## src/rtl/mul_seq_pkg.sv

```systemverilog
// Shared definitions for the mul_seq sequential shift-add multiplier:
// FSM state encoding and the iteration-counter width helper.
package mul_seq_pkg;

  typedef enum logic [1:0] {
    IDLE = 2'd0,
    RUN  = 2'd1,
    DONE = 2'd2
  } state_t;

  function automatic int clog2(input int value);
    int r;
    r = 0;
    for (int i = 0; i < 32; i++) begin
      if ((1 << r) < value) r++;
    end
    return r;
  endfunction

  // The counter must be able to hold every value 0..m.
  function automatic int cnt_width(input int m);
    return (clog2(m + 1) < 1) ? 1 : clog2(m + 1);
  endfunction

endpackage

```

## src/rtl/mul_seq_add.sv

```systemverilog
// W-bit ripple adder with carry-in; the single accumulate adder reused by
// mul_seq on every iteration.
module mul_seq_add #(
  parameter int W = 9
) (
  input  logic [W-1:0] a,
  input  logic [W-1:0] b,
  input  logic         ci,
  output logic [W-1:0] s
);

  assign s = a + b + W'(ci);

endmodule

```

## src/rtl/mul_seq.sv

```systemverilog
// Sequential radix-2 shift-add multiplier: M data-independent iterations,
// one shared adder. Define MUL_SEQ_SIGNED_EN for two's-complement operands.
module mul_seq
  import mul_seq_pkg::*;
#(
  parameter int N = 8,
  parameter int M = N
) (
  input  logic             clk,
  input  logic             rst,
  input  logic             start,
  input  logic [N-1:0]     A,
  input  logic [M-1:0]     B,
  output logic             busy,
  output logic             done,
  output logic [N+M-1:0]   O
);

  localparam int CW = cnt_width(M);
  localparam logic [CW-1:0] LAST = CW'(M - 1);

  state_t        state, state_nxt;
  logic [N-1:0]  mcand;
  logic [M-1:0]  mplr;
  logic [N:0]    acc;
  logic [CW-1:0] cnt;

  logic          last;
  logic [N:0]    operand;
  logic          ci;
  logic          fill;
  logic [N:0]    sum;
  logic [N+M:0]  pair_shift;

  assign last = (cnt == LAST);

  // Operand selection for the accumulate step. The signed build treats the
  // multiplier MSB as negative weight, so the last partial product subtracts.
  always_comb begin
    // NOTE: every always_comb output gets a default first so no path can
    // leave it unassigned and infer a latch.
    operand = '0;
    ci      = 1'b0;
`ifdef MUL_SEQ_SIGNED_EN
    if (mplr[0]) begin
      if (last) begin
        operand = ~{mcand[N-1], mcand};
        ci      = 1'b1;
      end else begin
        operand = {mcand[N-1], mcand};
      end
    end
`else
    if (mplr[0]) operand = {1'b0, mcand};
`endif
  end

  mul_seq_add #(.W(N + 1)) u_add (
    .a  (acc),
    .b  (operand),
    .ci (ci),
    .s  (sum)
  );

`ifdef MUL_SEQ_SIGNED_EN
  assign fill = sum[N];
`else
  assign fill = 1'b0;
`endif

  // {acc, mplr} after the one-bit right shift, as a single N+M+1 bit word.
  assign pair_shift = {fill, sum, mplr[M-1:0]} >> 1 | ({fill, {(N+M){1'b0}}});

  always_ff @(posedge clk) begin
    // NOTE: sequential state uses non-blocking assignments so every register
    // samples pre-edge values regardless of statement order.
    if (rst) state <= IDLE;
    else     state <= state_nxt;
  end

  always_comb begin
    state_nxt = state;
    busy      = 1'b0;
    done      = 1'b0;
    unique case (state)
      IDLE: if (start) state_nxt = RUN;
      RUN: begin
        busy = 1'b1;
        if (last) state_nxt = DONE;
      end
      DONE: begin
        busy      = 1'b1;
        done      = 1'b1;
        state_nxt = IDLE;
      end
      default: state_nxt = IDLE;
    endcase
  end

  always_ff @(posedge clk) begin
    if (rst) begin
      mcand <= '0;
      mplr  <= '0;
      acc   <= '0;
      cnt   <= '0;
      O     <= '0;
    end else begin
      case (state)
        IDLE: begin
          if (start) begin
            mcand <= A;
            mplr  <= B;
            acc   <= '0;
            cnt   <= '0;
          end
        end
        RUN: begin
          acc  <= pair_shift[N+M:M];
          mplr <= pair_shift[M-1:0];
          cnt  <= cnt + CW'(1);
          if (last) O <= pair_shift[N+M-1:0];
        end
        default: ;
      endcase
    end
  end

endmodule
```

## config.mk

```make
export PLATFORM = ihp-sg13g2
export DESIGN_NAME = mul_seq
export DESIGN_NICKNAME = d
export VERILOG_FILES = /design/src/rtl/mul_seq_pkg.sv /design/src/rtl/mul_seq_add.sv /design/src/rtl/mul_seq.sv
export SDC_FILE = /design/constraint.sdc
export NUM_CORES = 1
export LEC_CHECK = 0
export ABC_CLOCK_PERIOD_IN_PS = 1500
export BUFFER_PORTS_ARGS = -buffer_cell sg13g2_buf_4
export CAP_MARGIN = 5
export CORE_MARGIN = 17
export CORE_UTILIZATION = 40
export CTS_CLUSTER_SIZE = 7
export DETAILED_ROUTE_END_ITERATION = 8
export HOLD_SLACK_MARGIN = 0.15
export PLACE_DENSITY = 0.71
export SYNTH_ARGS = -nofsm -noshare
export SYNTH_HDL_FRONTEND = slang
export SYNTH_SLANG_ARGS = --single-unit
```

## constraint.sdc

```tcl
create_clock -name clk -period 1.5 [get_ports clk]
set_input_delay 0.45 -clock clk [delete_from_list [all_inputs] [get_ports clk]]
set_output_delay 0.45 -clock clk [all_outputs]
set_load 0.005 [all_outputs]
```

-- Yosys cells after proc, flatten, opt, wreduce, memory -nomap -nowiden
Cells that the tools add are included.
- register bits: 47
- latch bits: 0
- memory bits (writable): 0
- bits in read-only memories: 0
- bits of input ports: 19
- output and inout port bits: 18
- logic and storage cells: 32
- memories: 0
- $add $sub $neg: 2
- multiply operators: 0
- div/mod/pow operators: 0
- order comparisons: 0
- eq/ne operators: 5
- shift-type cells: 0
- multiplexer cells: 12
- bitwise gates (word level): 0
- reductions and logical operators: 7
- operator list (kind ; number):
    9-bit one-hot mux with 2 select lines ; 1
    8-bit 2-to-1 mux ; 2
    8-bit one-hot mux with 2 select lines ; 1
    9-bit by 8-bit adder with 9-bit output ; 1
    9-bit 2-to-1 mux ; 1
    4-bit one-hot mux with 2 select lines ; 1
    2-bit AND reduction ; 4
    4-bit by 1-bit adder with 4-bit output (second input constant) ; 1
    4-bit by 3-bit == test with 1-bit output (second input constant) ; 1
    2-bit 2-to-1 mux ; 2
    4-bit 2-to-1 mux ; 1
    2-bit != test (second input constant) ; 2
    2-bit one-hot mux with 2 select lines ; 1
    2-bit by 1-bit == test with 1-bit output (second input constant) ; 1
    2-bit == test (second input constant) ; 1
    2-bit logical NOT ; 1
    1-bit 2-to-1 mux ; 2
    2-bit nonzero test ; 1
    2-bit OR reduction ; 1

-- Longest topological paths before layout
Gate-level depths: netlist of run 1.
- depth after elaboration: 3
- mapped depth: 7
- gate-level depth less buffers: 6

-- Hierarchy
Synthesis of run 1 repeated with hierarchy kept, for this count alone.
- cell total of the unflattened synthesis: 309
- area, all modules: 4985.8 um^2
- modules (own cells, without submodules) (module ; instances ; cells an instance ; area each (um^2) ; seq. area each (um^2)):
    mul_seq ; 1 ; 235 ; 4180.4 ; 2253.5
    mul_seq_add ; 1 ; 74 ; 805.4 ; 0.0

-- Worst setup path after synthesis of run 1
OpenSTA, ideal clock, no wires.
- path type: input to register
- start point: input port start
- end point: register mcand[0]
- setup time: 0.126 ns
- arrival time: 1.069 ns
- data required time: 1.374 ns
- slack: 0.305 ns
- stages: 5
- buffers on the path: 1
- path through: nor2b_1 -> buf_1 -> nor2b_1 -> nand2_1 -> a21oi_1
- longest elaborated chain between the ends: 1
- RTL lines (item ; RTL line ; RTL):
    start: declaration ; mul_seq.sv:11 ; input logic start,
    2-bit AND reduction (no line) ; n/a ;
    end signal: assignment ; mul_seq.sv:102 ; mcand <= '0;
    end signal: assignment ; mul_seq.sv:111 ; mcand <= A;
    end: declaration ; mul_seq.sv:23 ; logic [N-1:0] mcand;
No other way between the ends.
A chain may end at the register's enable or synchronous reset.

-- Worst setup path after layout of run 1
- start point: register state[0]
- end point: output port busy
- longest elaborated chain between the ends: 3
- elaborated cells between the ends (all ways): 4
- classes of those cells: 2 x eq/ne; 1 x mux; 1 x reduce/logical
- RTL lines (item ; RTL line ; RTL):
    start: declaration ; mul_seq.sv:22 ; state_t state, state_nxt;
    start signal: assignment ; mul_seq.sv:78 ; else state <= state_nxt;
    2-bit by 1-bit == test with 1-bit output / 2-bit == test (equally long branches) ; mul_seq.sv:85 ; unique case (state)
    2-bit OR reduction (no line) (*) ; n/a ;
    1-bit 2-to-1 mux (*) ; mul_seq.sv:85 ;
    end: declaration ; mul_seq.sv:14 ; output logic busy,
Every way passes the cells marked *; elsewhere a longest branch is shown, timed or not.

==> results_dict.tcl, run 1 <==
set metrics [dict create \
    drt_iter0_drc 108 \
    place_ws_ns 0.127 \
    cts_buffers 9 \
    stdcell_area_sq_mm 0.00556 \
    cpLargestDelayFamily "flip-flops" \
    grt_pass1_vias 2269 \
    drv_fanout 0 \
    required_ns 1.05 \
    grt_max_degree 9 \
    dp_hpwl_mm 6.73 \
    worst_slew_pin_slew_ns 0.246 \
    routedWlPerCell_microns 21.7 \
    rsz0062_at_grt "no" \
    track_usage_pct 6.22 \
    min_delay_path_depth 2 \
    taps 0 \
    path_class "reg2out" \
    worst_r2r_startpoint "acc[1]$_SDFFE_PP0P_" \
    crit_chain "buf_2 -> nand2_2 -> nand2b_1 -> buf_4" \
    placed_cell_area_sq_mm 0.00542 \
    grt_overflow_total 0 \
    drv_cap 0 \
    synth_top_area_share_pct 49.8 \
    path_buf_inv 2 \
    arrival_ns 0.92 \
    power.share.clock_pct 21.1 \
    cellPowerDensity_mw_per_mm2 427 \
    final_util_pct 51.4 \
    metal3_length_mm 3.53 \
    maxSlewHeadroom_pct 90.2 \
    row_count 27 \
    ys_ff_latch 46 \
    path_depth 4 \
    hold_ws_ns 0.304 \
    via_count 2247 \
    hp-start "O[1]$_SDFFE_PP0P_" \
    yosys-top-cells-area "dfrbpq_1, nand2_1, a21oi_1, nor2_1, o21ai_1" \
    synth.most_common_cell "nand2_1" \
    post_cts_resized 0 \
    vias_per_cell 5.65 \
    dp_cells 387 \
    leakagePower_nw 351 \
    clockRootBuffer "buf_4" \
    post-cts-setup-buffers 0 \
    timing.rr.end "acc[6]$_SDFFE_PP0P_" \
    cts-hold-fix-buffers 0 \
    switching_power_uw 389 \
    die_y_microns 140 \
    synth_area_sq_mm 0.00453 \
    p_comb_share_pct 6.7 \
    drtAntennaViolNets 0 \
    hold_class "reg2reg" \
    clock_sinks 46 \
    critPathSlowestCell "dfrbpq_1" \
    htreeDepth 3 \
    cts_buffer_depth 2 \
    holdPathEnd "O[1]$_SDFFE_PP0P_" \
    path_clk_slew_ns 0.05 \
    num_antenna_cells 0 \
    portBuffers 36 \
    drive_above_1_share_pct 12.3 \
    stdcell_count 398 \
    syn_area_per_cell_sq_um 15.2 \
    grt_pass1_wl_mm 13.8 \
    synth-seq-area-share_pct 49.8 \
    p_total_mw 2.38 \
    peakVddDrop_mv 3.59 \
    crit_path_max_incr_delay_ns 0.25 \
    metal2_length_mm 4.76 \
    hold_viol 0 \
    cts_tree "done" \
    drt_wl_total_mm 8.65 \
    synth-main-ff-cell "dfrbpq_1" \
    reg2reg_slack_ns 0.17 \
    die_area_sq_mm 0.0197 \
    status "finished clean" \
    metal4RoutedLength_microns 337 \
    place.gp.congestion 0.473 \
    yosys_warnings 1 \
    firstDrtPassIters 4 \
    sequentialPowerShare_pct 72.2 \
    setup_tns_ns 0 \
    drv_slew 0 \
    setup-violations-final 0 \
    coreArea_sq_mm 0.0108 \
    synth_cells 298 \
    drcViolationCount 0 \
    post-route-period-util_pct 91.6 \
    worstSetupEndpointType "output pin" \
    r2r_cells 6 \
    cp-start-kind "flop" \
    yosysUniqueCellTypes 29 \
    io_pins 37 \
    fin_skew_ns 0.00735 \
    fmax_mhz 728 \
    chipWidth_microns 140 \
    p_int_mw 1.99 \
    timing.final.crit_period_ns 1.37 \
    antenna_found_initial 0 \
    yosysTopAreaCell "dfrbpq_1" \
    start_util_pct 41.8 \
    clock_latency_ns 0.24 \
    area_growth_syn_to_layout_pct 22.9 \
    crit_fanout 7 \
    netlist_top_cells_count "nand2_1, dfrbpq_1, a21oi_1" \
    fin_nets 417 \
    timing.final.ws_setup_ns 0.126 \
    switching_share_pct 16.4 \
    fillers 638 \
]
## worst max-delay path by stage
stage                                startpoint                    end  slack, ns
after global placement                    start   mplr[2]$_SDFFE_PP0P_       0.20
after detailed placement                  start   mplr[2]$_SDFFE_PP0P_       0.13
after floorplan                           start  mcand[0]$_SDFFE_PP0P_       0.30
final                     state[0]$_SDFFE_PP0P_                   busy       0.13
after CTS                 state[0]$_SDFFE_PP0P_                   busy       0.04
after global routing      state[0]$_SDFFE_PP0P_                   busy       0.02
## layer usage
layer	track usage, %	part of all wire [%]
Metal5	0	0.18
Metal4	0	3.9
Metal3	8.91	41
Metal2	17.0	55
## cell usage in the layout (no fill, tap or decap), types with 2 or more instances in the layout
| cell type | Yosys | layout |
|---|---|---|
| a21o_1 | 4 | 4 |
| a21oi_1 | 30 | 30 |
| a221oi_1 | 10 | 10 |
| a22oi_1 | 7 | 7 |
| and2_1 | 8 | 8 |
| buf_1 | 11 | 22 |
| buf_2 | 3 | 2 |
| buf_4 | 2 | 45 |
| dfrbpq_1 | 46 | 46 |
| inv_1 | 7 | 9 |
| nand2_1 | 53 | 52 |
| nand2b_1 | 3 | 3 |
| nand3_1 | 9 | 9 |
| nand3b_1 | 2 | 2 |
| nor2_1 | 29 | 29 |
| nor2b_1 | 13 | 13 |
| nor3_1 | 19 | 19 |
| o21ai_1 | 22 | 22 |
| or3_1 | 2 | 2 |
| tiehi | 1 | 46 |
| xnor2_1 | 5 | 5 |
| xor2_1 | 5 | 5 |
## worst reg2reg max path: stages, from the launching register on
cell,delay (ns)
dfrbpq_1,0.22
a22oi_1,0.22
o21ai_1,0.12
a22oi_1,0.15
o21ai_1,0.12
a221oi_1,0.23
a21o_1,0.15
## state kept, by name, indices dropped and copies added (netlist names)
signal	count
state	2
mcand	8
mplr	8
O	16
cnt	4
acc	8
## power groups by stage
| stage | registers, mW | logic [mW] | clock network (mW) |
|---|---|---|---|
| 6_report | 1.72 | 0.159 | 0.501 |
| 5_1_grt | 1.72 | 0.177 | 0.572 |
| 4_1_cts | 1.72 | 0.157 | 0.523 |
| 3_5_place_dp | 1.74 | 0.156 | 0 |
| 3_3_place_gp | 1.74 | 0.153 | 0 |
| 2_1_floorplan | 1.73 | 0.102 | 0 |
## kinds of logic (layout without fill, tap and decap cells)
| logic type | Yosys count | in the layout | synth area share, % |
|---|---|---|---|
| DFF | 46 | 46 | 49.8 |
| and+or+nand+nor | 144 | 144 | 26.2 |
| muxes | 1 | 1 | 0.401 |
| other | 1 | 46 | 0.160 |
| xor gates and xnor gates | 10 | 10 | 3.21 |
| AOI/OAI and AO/OA | 73 | 73 | 16.4 |
| buffers and inverters | 23 | 78 | 3.85 |
## cell type report
| class | instances | area, sq um | area share (%) |
|---|---|---|---|
| Clock buffer | 9 | 131 | 2.35 |
| Clock inverter | 2 | 10.9 | 0.196 |
| Inverter | 7 | 38.1 | 0.685 |
| Multi-Input combinational cell | 228 | 2100 | 37.7 |
| Sequential cell | 46 | 2250 | 40.5 |
| Tie cell | 46 | 334 | 6.00 |
| Timing Repair Buffer | 60 | 700 | 12.6 |
Power figures use the tool's default switching activity.
==> run 2: changes to the inputs <==
--- a/config.mk
+++ b/config.mk
@@ -5,15 +5,16 @@
 export SDC_FILE = /design/constraint.sdc
 export NUM_CORES = 1
 export LEC_CHECK = 0
-export ABC_CLOCK_PERIOD_IN_PS = 1500
+export ABC_CLOCK_PERIOD_IN_PS = 1210
 export BUFFER_PORTS_ARGS = -buffer_cell sg13g2_buf_4
 export CAP_MARGIN = 5
 export CORE_MARGIN = 17
 export CORE_UTILIZATION = 40
+export CTS_CLUSTER_DIAMETER = 80
 export CTS_CLUSTER_SIZE = 7
 export DETAILED_ROUTE_END_ITERATION = 8
 export HOLD_SLACK_MARGIN = 0.15
-export PLACE_DENSITY = 0.71
+export PLACE_DENSITY = 0.73
 export SYNTH_ARGS = -nofsm -noshare
 export SYNTH_HDL_FRONTEND = slang
 export SYNTH_SLANG_ARGS = --single-unit
==> constraint.sdc (replaced) <==
create_clock -name clk -period 1.21 [get_ports clk]
set_input_delay 0.363 -clock clk [delete_from_list [all_inputs] [get_ports clk]]
set_output_delay 0.363 -clock clk [all_outputs]
set_load 0.005 [all_outputs]
==> results_dict.tcl, run 2 (synthesized netlist as in run 1, its figures left out) <==
set metrics [dict create \
    status "finished clean" \
    grt_max_degree 9 \
    r2r_cells 8 \
    drt_wl_total_mm 8.77 \
    cp-start-kind "flop" \
    clock_latency_ns 0.23 \
    crit_fanout 5 \
    grt_pass1_wl_mm 14.0 \
    hold_viol 0 \
    power.share.clock_pct 20.9 \
    p_total_mw 2.97 \
    leakagePower_nw 339 \
    drv_fanout 0 \
    cts_buffer_depth 2 \
    clockRootBuffer "buf_4" \
    switching_share_pct 16.4 \
    htreeDepth 3 \
    dp_cells 409 \
    taps 0 \
    drive_above_1_share_pct 15.9 \
    stdcell_count 429 \
    p_comb_share_pct 7.4 \
    fin_nets 448 \
    setup-violations-final 0 \
    largest_register_ffs 16 \
    switching_power_uw 487 \
    timing.rr.end "acc[5]$_SDFFE_PP0P_" \
    worst_r2r_startpoint "acc[1]$_SDFFE_PP0P_" \
    worstSetupEndpointType "flop" \
    fmax_mhz 857 \
    clock_sinks 46 \
    die_y_microns 140 \
    start_util_pct 41.8 \
    cts_tree "done" \
    portBuffers 36 \
    die_area_sq_mm 0.0197 \
    drcViolationCount 0 \
    peakVddDrop_mv 3.37 \
    dp_hpwl_mm 6.79 \
    timing.final.ws_setup_ns 0.0425 \
    drt_iter0_drc 182 \
    cts_buffers 9 \
    reg2reg_slack_ns 0.04 \
    num_antenna_cells 0 \
    required_ns 1.30 \
    place_ws_ns 0.00573 \
    fin_skew_ns 0.00718 \
    vias_per_cell 5.44 \
    stdcell_area_sq_mm 0.00587 \
    drv_cap 0 \
    track_usage_pct 6.25 \
    layout_commonest_cell "nand2_1" \
    path_class "reg2reg" \
    crit_start "acc[1]$_SDFFE_PP0P_" \
    timing.final.crit_period_ns 1.17 \
    grt_pass1_vias 2370 \
    rsz0062_at_grt "yes" \
    final_util_pct 54.2 \
    arrival_ns 1.26 \
    hold_class "in2reg" \
    setup.worst_path.end "acc[5]$_SDFFE_PP0P_" \
    row_count 27 \
    cts-hold-fix-buffers 0 \
    place.gp.congestion 0.479 \
    io_pins 37 \
    hold_ws_ns 0.286 \
    path_clk_slew_ns 0.05 \
    setup_tns_ns 0 \
    post-route-period-util_pct 96.5 \
    grt_overflow_total 0 \
    drv_slew 0 \
    antenna_found_initial 0 \
    routedWlPerCell_microns 20.4 \
    via_count 2334 \
    firstDrtPassIters 4 \
    chipWidth_microns 140 \
    p_int_mw 2.48 \
    fillers 612 \
    seq_area_sq_mm 0.00226 \
    coreArea_sq_mm 0.0108 \
    drtAntennaViolNets 0 \
    top_register "O" \
    worst_slew_pin_slew_ns 0.206 \
    most-common-layout-cells "nand2_1, buf_1, tiehi, buf_4, dfrbpq_1" \
    area_growth_syn_to_layout_pct 29.6 \
    cellPowerDensity_mw_per_mm2 505 \
    multiInputGateArea_sq_mm 0.00214 \
    placed_cell_area_sq_mm 0.00559 \
    sequentialPowerShare_pct 71.7 \
    maxSlewHeadroom_pct 91.8 \
]
==> run 2: timing repair <==
item                                    CTS  global route
pin swaps                                 1             9
setup buffers                             1             9
endpoints found under the setup margin    5            23
gates resized for setup                   6            10
endpoints found under the hold margin     0             0
==> run 2: power groups by stage <==
stage / logic (mW) / registers, mW / clock network (mW)
floorplan: 0.126 / 2.14 / 0
global placement: 0.204 / 2.15 / 0
detailed placement: 0.208 / 2.15 / 0
CTS: 0.213 / 2.13 / 0.642
global route: 0.247 / 2.13 / 0.710
finish: 0.220 / 2.13 / 0.619
==> run 2: routing by layer <==
| layer | track usage [%] | wire length, microns | share of wire (%) |
|---|---|---|---|
| Metal2 | 16.5 | 4910 | 56 |
| Metal3 | 9.36 | 3620 | 41 |
| Metal4 | 0 | 231 | 2.6 |
| Metal5 | 0 | 0 | 0 |
==> run 2: how the worst min path moves through the flow <==
stage,from,cells after the start,endpoint
4_1_cts,rst,2,O[6]$_SDFFE_PP0P_
3_3_place_gp,O[6]$_SDFFE_PP0P_,2,O[6]$_SDFFE_PP0P_
2_1_floorplan,O[9]$_SDFFE_PP0P_,2,O[9]$_SDFFE_PP0P_
3_5_place_dp,O[5]$_SDFFE_PP0P_,2,O[5]$_SDFFE_PP0P_
5_1_grt,rst,2,O[6]$_SDFFE_PP0P_
6_report,rst,2,O[6]$_SDFFE_PP0P_
==> run 2: critical path, stage by stage, from the launching register on <==
cell	delay, ns
dfrbpq_2	0.19
buf_1	0.07
nor2_2	0.10
buf_1	0.12
nor2_1	0.05
a22oi_1	0.14
a21oi_2	0.13
xor2_1	0.12
o21ai_1	0.11
==> run 2: final cells by class <==
| cell class | instances | share of cell area (%) |
|---|---|---|
| flip-flops and latches | 46 | 38.5 |
| multi-input cells | 228 | 36.5 |
| repair buffers | 91 | 16.2 |
| tie cells | 46 | 5.69 |
| clock buffers | 9 | 2.23 |
| inverters | 7 | 0.680 |
| clock inverters | 2 | 0.185 |
